`src/rtl/unsigned_div_reconstructor_pkg.sv`:
```
// Shared constants and state encoding for the divider round-trip reconstructor.
package unsigned_div_reconstructor_pkg;

    localparam int WIDTH_DEF = 8;
    localparam int CNT_W     = $clog2(WIDTH_DEF);

    typedef enum logic [1:0] {
        IDLE = 2'd0,
        RUN  = 2'd1,
        DONE = 2'd2
    } state_t;

    // Counter width for an arbitrary operand width, never narrower than one bit.
    function automatic int cntWidth(input int w);
        return (w > 1) ? $clog2(w) : 1;
    endfunction

endpackage

```
`src/rtl/unsigned_div_reconstructor_shift_add_datapath.sv`:
```
// Shift-and-add multiplier core: acc accumulates mcand whenever the low multiplier bit is set.
module unsigned_div_reconstructor_shift_add_datapath
    import unsigned_div_reconstructor_pkg::*;
#(
    parameter int WIDTH = WIDTH_DEF
) (
    input  logic                 clk,
    input  logic                 rst,
    input  logic                 i_load,
    input  logic                 i_step,
    input  logic [WIDTH-1:0]     i_quotient,
    input  logic [WIDTH-1:0]     i_divisor,
    input  logic [WIDTH-1:0]     i_remainder,
    output logic [2*WIDTH-1:0]   o_accNext
);

    logic [2*WIDTH-1:0] r_acc;
    logic [2*WIDTH-1:0] r_mcand;
    logic [WIDTH-1:0]   r_mplier;
    logic [2*WIDTH-1:0] w_accNext;

    // The value acc takes on this step; the top latches it as the result on the last step.
    always_comb begin
        w_accNext = r_acc;
        if (r_mplier[0]) begin
            w_accNext = r_acc + r_mcand;
        end
    end

    always_ff @(posedge clk) begin
        if (rst) begin
            r_acc    <= '0;
            r_mcand  <= '0;
            r_mplier <= '0;
        end else if (i_load) begin
            r_acc    <= {{WIDTH{1'b0}}, i_remainder};
            r_mcand  <= {{WIDTH{1'b0}}, i_divisor};
            r_mplier <= i_quotient;
        end else if (i_step) begin
            r_acc    <= w_accNext;
            r_mcand  <= r_mcand << 1;
            r_mplier <= r_mplier >> 1;
        end
    end

    assign o_accNext = w_accNext;

endmodule

```
`src/rtl/unsigned_div_reconstructor.sv`:
```
// Rebuilds dividend = quotient*divisor + remainder with fixed WIDTH-cycle latency and
// flags triples that the divider could not have produced.
module unsigned_div_reconstructor
    import unsigned_div_reconstructor_pkg::*;
#(
    parameter int WIDTH = WIDTH_DEF
) (
    input  logic                 clk,
    input  logic                 rst,
    input  logic                 in_valid,
    output logic                 in_ready,
    input  logic [WIDTH-1:0]     quotient,
    input  logic [WIDTH-1:0]     divisor,
    input  logic [WIDTH-1:0]     remainder,
    output logic                 out_valid,
    input  logic                 out_ready,
    output logic [2*WIDTH-1:0]   dividend,
    output logic                 div0,
    output logic                 rem_err
);

    localparam int CW = cntWidth(WIDTH);
    localparam logic [CW-1:0] LAST_CNT = CW'(WIDTH - 1);

    state_t             r_state;
    state_t             w_stateNext;
    logic [CW-1:0]      r_cnt;
    logic [2*WIDTH-1:0] r_dividend;
    logic               r_div0;
    logic               r_remErr;
    logic               w_load;
    logic               w_step;
    logic               w_lastStep;
    logic [2*WIDTH-1:0] w_accNext;

    unsigned_div_reconstructor_shift_add_datapath #(
        .WIDTH(WIDTH)
    ) u_datapath (
        .clk         (clk),
        .rst         (rst),
        .i_load      (w_load),
        .i_step      (w_step),
        .i_quotient  (quotient),
        .i_divisor   (divisor),
        .i_remainder (remainder),
        .o_accNext   (w_accNext)
    );

    always_ff @(posedge clk) begin
        if (rst) begin
            r_state <= IDLE;
        end else begin
            r_state <= w_stateNext;
        end
    end

    assign w_lastStep = (r_cnt == LAST_CNT);

    always_comb begin
        w_stateNext = r_state;
        w_load      = 1'b0;
        w_step      = 1'b0;
        case (r_state)
            IDLE: begin
                if (in_valid) begin
                    w_load      = 1'b1;
                    w_stateNext = RUN;
                end
            end
            RUN: begin
                w_step = 1'b1;
                if (w_lastStep) begin
                    w_stateNext = DONE;
                end
            end
            DONE: begin
                if (out_ready) begin
                    w_stateNext = IDLE;
                end
            end
            default: w_stateNext = IDLE;
        endcase
    end

    // Result and flags change only on load or on the final step, so they hold through DONE and IDLE.
    always_ff @(posedge clk) begin
        if (rst) begin
            r_cnt      <= '0;
            r_dividend <= '0;
            r_div0     <= 1'b0;
            r_remErr   <= 1'b0;
        end else begin
            if (w_load) begin
                r_cnt    <= '0;
                r_div0   <= (divisor == '0);
                r_remErr <= (divisor != '0) && (remainder >= divisor);
            end
            if (w_step) begin
                r_cnt <= r_cnt + 1'b1;
                if (w_lastStep) begin
                    r_dividend <= w_accNext;
                end
            end
        end
    end

    assign in_ready  = (r_state == IDLE);
    assign out_valid = (r_state == DONE);
    assign dividend  = r_dividend;
    assign div0      = r_div0;
    assign rem_err   = r_remErr;

endmodule

```
`config.mk`:
```
export PLATFORM = asap7
export DESIGN_NAME = unsigned_div_reconstructor
export DESIGN_NICKNAME = d
export VERILOG_FILES = /design/src/rtl/unsigned_div_reconstructor_pkg.sv /design/src/rtl/unsigned_div_reconstructor_shift_add_datapath.sv /design/src/rtl/unsigned_div_reconstructor.sv
export SDC_FILE = /design/constraint.sdc
export NUM_CORES = 1
export LEC_CHECK = 0
export ABC_AREA = 0
export BUFFER_PORTS_ARGS = -buffer_cell BUFx2_ASAP7_75t_R
export CORE_ASPECT_RATIO = 0.8
export CORE_MARGIN = 1
export CORE_UTILIZATION = 65
export CORNER = BC
export DETAILED_ROUTE_END_ITERATION = 10
export PLACE_DENSITY = 0.89
export REMOVE_ABC_BUFFERS = 1
export SLEW_MARGIN = 20
export SYNTH_ARGS = -nofsm -noshare
export SYNTH_HDL_FRONTEND = slang
export SYNTH_SLANG_ARGS = --single-unit
export TNS_END_PERCENT = 5
```
`constraint.sdc`:
```
# times in ps, capacitances in fF
create_clock -name clk -period 440 [get_ports clk]
set_input_delay 66 -clock clk [delete_from_list [all_inputs] [get_ports clk]]
set_output_delay 66 -clock clk [all_outputs]
set_load 1 [all_outputs]
```
==> results of run 1 <==
-- cells in the final DEF (no fill, tap or decap), types with 4 or more instances in the layout --
master    instances
AND2x2           24
AND3x1           11
AND4x1            5
AO21x1           24
AO221x1           6
AO22x1            7
AO31x2            7
AO32x1           14
AOI21x1           6
BUFx2            48
BUFx3             5
BUFx4             9
DFFHQNx1         63
INVx1            61
MAJx2            10
NAND2x1          33
NAND3x1           5
NOR2x1           39
OA211x2          19
OA21x2           28
OA22x2            4
OAI21x1           7
OR2x2            10
OR3x1            24
OR3x2             4
OR4x1            12
XNOR2x2          24
XOR2x2           14
-- flip-flops by register name, summed over array words and instances (netlist names) --
signal / flops
dividend: 16
u_datapath.r_acc: 16
u_datapath.r_mcand: 16
u_datapath.r_mplier: 8
r_cnt: 3
r_state: 2
div0: 1
rem_err: 1
-- cell families (layout without fill, tap and decap cells) --
| kind of cell | count (synthesis) | in the layout | share of synthesized area, % |
|---|---|---|---|
| xor+xnor | 41 | 41 | 10.1 |
| buf+inv | 104 | 129 | 9.54 |
| flops | 63 | 63 | 28.0 |
| simple gates | 176 | 176 | 24.9 |
| compound gates | 134 | 134 | 25.2 |
| fa+ha+maj | 11 | 11 | 2.31 |
-- worst paths after layout --
kind                                         startpoint                             endpoint  slack (ps)
worst max-delay path            r_state[0]$_SDFFE_PP0P_            dividend[14]$_SDFFE_PP0P_         143
worst min-delay path                        quotient[7]  u_datapath.r_mplier[7]$_SDFFE_PP0P_          35
worst max register to register  r_state[0]$_SDFFE_PP0P_            dividend[14]$_SDFFE_PP0P_         143
worst min register to register        div0$_SDFFE_PP0P_                    div0$_SDFFE_PP0P_          43
-- area by class of cell --
class                           count  area, um^2
Tap cell                           66        1.92
Inverter                           61        2.67
Fill cell                         510        29.8
Timing Repair Buffer               52        3.86
Multi-Input combinational cell    362        41.1
Clock inverter                      1      0.0729
Clock buffer                       15        1.81
Sequential cell                    63        18.4
-- per-layer routing --
metal	wire (um)	global-route usage [%]
M4	135	3.28
M6	0	0
M5	28	2.45
M3	659	22.8
M2	492	24.9
M7	0	0
-- per-stage QoR --
step,cell area [um^2],hold slack (ps)
after floorplan,62.1,38.8
after global placement,67.9,40.7
after detailed placement,67.9,42.1
after CTS,69.8,35.1
after global routing,69.8,33.7
final,69.8,34.6
-- where the power goes --
part           internal (W)  total, W  switching [W]
registers          0.000228  0.000245      0.0000170
clock network     0.0000994  0.000179      0.0000800
logic             0.0000533  0.000104      0.0000508
total              0.000381  0.000529       0.000148
-- critical path, cell delays in order (launching register included) --
cell and delay [ps]:
DFFHQNx1 66, INVx1 11, BUFx3 25, NAND2x1 46, NOR2x1 58, OA211x2 48, NOR2x1 8, OA211x2 20
==> results.txt, run 1 <==
Worst Path Arrival = 336 ps
Die height = 11.0 um
VDD IR max = 0.00396 V
Mapped Area = 65.7 um^2
R2r worst-path depth = 7
Synth cell types = 43
Ys async rst share = 0%
Final WS setup = 143 ps
Final net count = 578
Final ANT Viol Nets = 0
Post-Place Cells = 604
Max cap viols = 0
Setup crit start kind = flop
Drt first-iter violations = 121
Yosys reg bits = 63
WL final = 1320 um
Slew @ Worst Pin = 152 ps
Root buf cell = BUFx4
Finished Layout Cells = 620
HP Class = in -> reg
Synth warn = 1
Area growth from synthesis to layout = 6.19%
Die ar. = 146 um^2
Top cells by area, synth = DFFHQNx1 28%, XNOR2x2 5.9%, NOR2x1 5.2%
Vias per cell = 7.68
Static Leak = 45.4 nW
Initial DRT Pass Iterations = 6
Post-route DRC = 0
Fin util = 70.1%
Layout cell share with drive strength beyond 1 = 39.9%
Via count = 4763
Clock Skew = 3.05 ps
Setup TNS = 0 ps
CP max FO = 18
Hold Vio Cnt, Final = 0
Quantity of gates resized following cts = 0
RSZ-0062 raised after global routing = no
Max Slew Vio Count = 0
H-tree Lvls = 3
Power per cell area = 7580 mW/mm^2
Setup-failing EPs final = 0
First-pass GRT wire length = 2090 um
Vias in the first global route = 4451
Period utilization = 67.5%
GRT Resource Usage Total = 11.0%
Area fraction of the dominant cell type after synthesis = 28.0%
Commonest cells post-synth = 63 x DFFHQNx1, 61 x INVx1, 39 x NOR2x1
Clk slew on worst S/H paths = 16 ps
Port Buffers = 47
Placement Rows = 33
Die X-Extent = 13.2 um
Initial Utilization = 66.0%
Clock latency on the worst-skew pair = 47 ps
Power consumption = 0.000529 W
CTS tree = built
CTS Buf Count = 9
Syn Area/Cell = 0.124 um^2
Final HPWL DP = 938 um
Diodes inserted = 0
DR WL/cell = 2.12 um
Most common cell in the netlist = DFFHQNx1
Final Critical Period = 297 ps
Sink Count = 63
Core Box Area = 99.6 um^2
Fmax = 3370 MHz
Sequential share of the synthesized area = 28.0%
Setup CP Type = reg -> reg
Synth area leader = DFFHQNx1
Hold path cells = 3
GR Overflow Total = 0
Placer's final routability congestion estimate = 0.538
Postcts setup bufs = 0
Clock tree buffer depth = 2
Largest net degree at the start of global routing = 29
Post-Synthesis Cells = 529
Worst rel slew slack = 52.4%
Cts-stage hold buffer count = 0
CP Capture Type = flop
Status = completed
CP required = 479 ps
Synth Flop Type = DFFHQNx1
DP Worst Slack = 151 ps
# IOs = 48
(Power assumes the default switching activity.)
==> run 2: changes to the inputs <==
--- a/config.mk
+++ b/config.mk
@@ -5,14 +5,14 @@
 export SDC_FILE = /design/constraint.sdc
 export NUM_CORES = 1
 export LEC_CHECK = 0
-export ABC_AREA = 0
+export ABC_AREA = 1
 export BUFFER_PORTS_ARGS = -buffer_cell BUFx2_ASAP7_75t_R
 export CORE_ASPECT_RATIO = 0.8
 export CORE_MARGIN = 1
-export CORE_UTILIZATION = 65
+export CORE_UTILIZATION = 60
 export CORNER = BC
 export DETAILED_ROUTE_END_ITERATION = 10
-export PLACE_DENSITY = 0.89
+export PLACE_DENSITY = 0.83
 export REMOVE_ABC_BUFFERS = 1
 export SLEW_MARGIN = 20
 export SYNTH_ARGS = -nofsm -noshare
==> constraint.sdc (replaced) <==
# times in ps, capacitances in fF
create_clock -name clk -period 285 [get_ports clk]
set_input_delay 42.75 -clock clk [delete_from_list [all_inputs] [get_ports clk]]
set_output_delay 42.75 -clock clk [all_outputs]
set_load 1 [all_outputs]
==> run 2 against run 1 <==
Cell count up 6.9%. Setup slack worse by 89 ps. Die area up 8.2%. Clock skew up 0.43 ps. Sequential share of layout area down 0.46 points. Count of clock-buffer cells in the layout down 1. Critical path type unchanged. Via count down 1.1%. Sequential cell count unchanged. Maximum frequency up 28%.
==> results.txt, run 2 <==
Clock latency on the worst-skew pair = 48 ps (was 47 ps)
HP Class = in -> reg (unchanged)
Postcts setup bufs = 0 (unchanged)
Sequential share of the synthesized area = 27.6% (was 28.0%)
DR WL/cell = 1.83 um (was 2.12 um)
Int Pwr = 0.000566 W (was 0.000381 W)
Drt first-iter violations = 72 (was 121)
CP required = 321 ps (was 479 ps)
WL final = 1210 um (was 1320 um)
Clock network fraction of total power = 30.9% (was 33.9%)
Final net count = 619 (was 578)
VDD IR max = 0.00275 V (was 0.00396 V)
FF-to-FF setup slack = 54 ps (was 143 ps)
Bufs and invs on worst path = 2 (unchanged)
Setup crit start kind = flop (unchanged)
Layout cell share with drive strength beyond 1 = 29.7% (was 39.9%)
Worst r2r dst = u_datapath.r_acc[6]$_SDFFE_PP0P_ (was dividend[14]$_SDFFE_PP0P_)
Worst Path Arrival = 267 ps (was 336 ps)
Root buf cell = BUFx4 (unchanged)
Die height = 11.4 um (was 11.0 um)
Hold path endpoint = u_datapath.r_acc[5]$_SDFFE_PP0P_ (was u_datapath.r_mplier[7]$_SDFFE_PP0P_)
Setup-failing EPs final = 0 (unchanged)
Synth area leader = DFFHQNx1 (unchanged)
Status = completed (unchanged)
Die ar. = 158 um^2 (was 146 um^2)
Die X-Extent = 13.8 um (was 13.2 um)
Final HPWL DP = 928 um (was 938 um)
Max cap viols = 0 (unchanged)
Slew @ Worst Pin = 138 ps (was 152 ps)
Multi-input logic area = 41.5 um^2 (was 41.1 um^2)
Initial Utilization = 62.0% (was 66.0%)
Mapped Area = 66.7 um^2 (was 65.7 um^2)
R2r worst-path depth = 10 (was 7)
Crit-path slowest cell = DFFHQNx1 (unchanged)
Most common cell in the netlist = NOR2x1 (was DFFHQNx1)
Period utilization = 81.2% (was 67.5%)
RSZ-0062 raised after global routing = no (unchanged)
Final ANT Viol Nets = 0 (unchanged)
GR Overflow Total = 0 (unchanged)
Via count = 4712 (was 4763)
Setup CP Type = reg -> reg (unchanged)
Crit path cell chain = INVx1 > FAx1 > INVx1 > NAND2x1 > NOR2x1 > OAI21x1 > AND2x2 > OA21x2 > OAI21x1 > AOI21x1 (was INVx1 > BUFx3 > NAND2x1 > NOR2x1 > OA211x2 > NOR2x1 > OA211x2)
Commonest non-fill, non-tap cell in the layout = NOR2x1 (was DFFHQNx1)
CTS tree = built (unchanged)
First-pass GRT wire length = 2020 um (was 2090 um)
Setup TNS = 0 ps (unchanged)
Switching Share = 30.6% (was 28.0%)
Max Slew Vio Count = 0 (unchanged)
Register area = 18.4 um^2 (unchanged)
Vias per cell = 7.11 (was 7.68)
Vias in the first global route = 4344 (was 4451)
H-tree Lvls = 3 (unchanged)
Switching pwr = 0.000250 W (was 0.000148 W)
Power per cell area = 11500 mW/mm^2 (was 7580 mW/mm^2)
Initial DRT Pass Iterations = 3 (was 6)
Most frequent cells in the layout = 74 x NOR2x1, 71 x INVx1, 63 x DFFHQNx1 (was 63 x DFFHQNx1, 61 x INVx1, 48 x BUFx2)
Synth warn = 1 (unchanged)
Hold path cells = 3 (unchanged)
Yosys reg bits = 63 (unchanged)
Commonest cells post-synth = 74 x NOR2x1, 71 x INVx1, 63 x DFFHQNx1 (was 63 x DFFHQNx1, 61 x INVx1, 39 x NOR2x1)
Clk slew on worst S/H paths = 16 ps (about the same)
Cts-stage hold buffer count = 0 (unchanged)
# IOs = 48 (unchanged)
Hold Vio Cnt, Final = 0 (unchanged)
CP Capture Type = flop (unchanged)
Area growth from synthesis to layout = 6.58% (was 6.19%)
Hold_sp = remainder[5] (was quotient[7])
Synth Flop Type = DFFHQNx1 (unchanged)
Placement Rows = 34 (was 33)
Ys async rst share = 0% (unchanged)
Worst rel slew slack = 56.8% (was 52.4%)
Sequential share of power = 45.8% (was 46.4%)
Clock Skew = 3.48 ps (was 3.05 ps)
Port Buffers = 47 (unchanged)
Top delay family on crit path = compound AO/OA/AOI/OAI gates (was simple AND/OR/NAND/NOR gates)
Placer's final routability congestion estimate = 0.569 (was 0.538)
Quantity of gates resized following cts = 0 (unchanged)
Slowest cell delay on critical path = 52 ps (was 66 ps)
Reg2Reg Launch Point = u_datapath.r_acc[1]$_SDFFE_PP0P_ (was r_state[0]$_SDFFE_PP0P_)
Static Leak = 44.1 nW (was 45.4 nW)
Fmax = 4320 MHz (was 3370 MHz)
Final Critical Period = 231 ps (was 297 ps)
Top cells by area, synth = DFFHQNx1 28%, NOR2x1 9.7%, AOI21x1 7.5% (was DFFHQNx1 28%, XNOR2x2 5.9%, NOR2x1 5.2%)
CP max FO = 5 (was 18)
Core Box Area = 108 um^2 (was 99.6 um^2)
GRT Resource Usage Total = 9.78% (was 11.0%)
Clock tree buffer depth = 2 (unchanged)
Diodes inserted = 0 (unchanged)
Sink Count = 63 (unchanged)
Post-route DRC = 0 (unchanged)
Filler cells = 580 (was 510)
Synth cell types = 33 (was 43)
Post-Synthesis Cells = 560 (was 529)
Area fraction of the dominant cell type after synthesis = 27.6% (was 28.0%)
Syn Area/Cell = 0.119 um^2 (was 0.124 um^2)
Largest net degree at the start of global routing = 29 (unchanged)
CTS Buf Count = 9 (unchanged)
Logic pwr share = 23.3% (was 19.7%)
Power consumption = 0.000816 W (was 0.000529 W)
run 2: per-layer routing:
| layer | global-route usage [%] | vias to the layer above | wire length, um |
|---|---|---|---|
| M7 | 0 | - | 0 |
| M6 | 0 | 0 | 0 |
| M5 | 3.08 | 0 | 44 |
| M4 | 3.04 | 48 | 145 |
| M3 | 17.5 | 290 | 537 |
| M2 | 24.4 | 2496 | 487 |
| M1 | - | 1878 | - |
run 2: worst reg2reg max path: stages (launching register included):
cell and delay (ps):
DFFHQNx1 52, INVx1 23, FAx1 23, INVx1 13, NAND2x1 19, NOR2x1 13
OAI21x1 22, AND2x2 19, OA21x2 18, OAI21x1 9, AOI21x1 10
run 2: kinds of logic (layout without fill, tap and decap cells):
kind of cell / count (synthesis) / in the layout / synth area share [%]
flops: 63 / 63 / 27.6
buf+inv: 111 / 146 / 10.2
simple gates: 165 / 165 / 23.0
compound gates: 181 / 181 / 29.7
fa+ha+maj: 6 / 6 / 1.29
xor+xnor: 34 / 34 / 8.25
run 2: worst max path at each step:
stage | cells past startpoint | slack, ps | end | start
floorplan | 7 | -61 | dividend[2]$_SDFFE_PP0P_ | r_state[1]$_SDFFE_PP0P_
global placement | 6 | 56 | u_datapath.r_acc[4]$_SDFFE_PP0P_ | in_valid
detailed placement | 6 | 52 | r_cnt[1]$_SDFFE_PP0P_ | in_valid
CTS | 10 | 56 | u_datapath.r_acc[6]$_SDFFE_PP0P_ | u_datapath.r_acc[1]$_SDFFE_PP0P_
global route | 10 | 44 | u_datapath.r_acc[6]$_SDFFE_PP0P_ | u_datapath.r_acc[1]$_SDFFE_PP0P_
finish | 10 | 54 | u_datapath.r_acc[6]$_SDFFE_PP0P_ | u_datapath.r_acc[1]$_SDFFE_PP0P_
run 2: layout make-up:
class                   instances  share of cell area, %
multi-input cells             386                   58.4
flip-flops and latches         63                   25.9
repair buffers                 56                   6.01
inverters                      74                   4.62
well taps                      68                   2.79
clock buffers                  14                   2.15
clock inverters                 2                  0.205
run 2: power by group through the flow:
stage	combinational [W]	sequential, W	clock [W]
floorplan	0.000154	0.000383	0
global placement	0.000187	0.000384	0
detailed placement	0.000189	0.000385	0
CTS	0.000190	0.000373	0.000255
global route	0.000198	0.000374	0.000265
finish	0.000190	0.000373	0.000252
run 2: through the flow:
step	utilization (%)	cells	setup slack (ps)	hold WS, ps	cell area, um^2
global route	66.0	663	44.2	13.4	71.0
global placement	64.5	647	56.3	35.9	69.4
floorplan	-	523	-61.2	34.8	63.1
CTS	66.0	663	56.1	14.3	71.0
detailed placement	64.5	647	51.8	36.0	69.4
finish	66.0	663	53.6	15.8	71.0
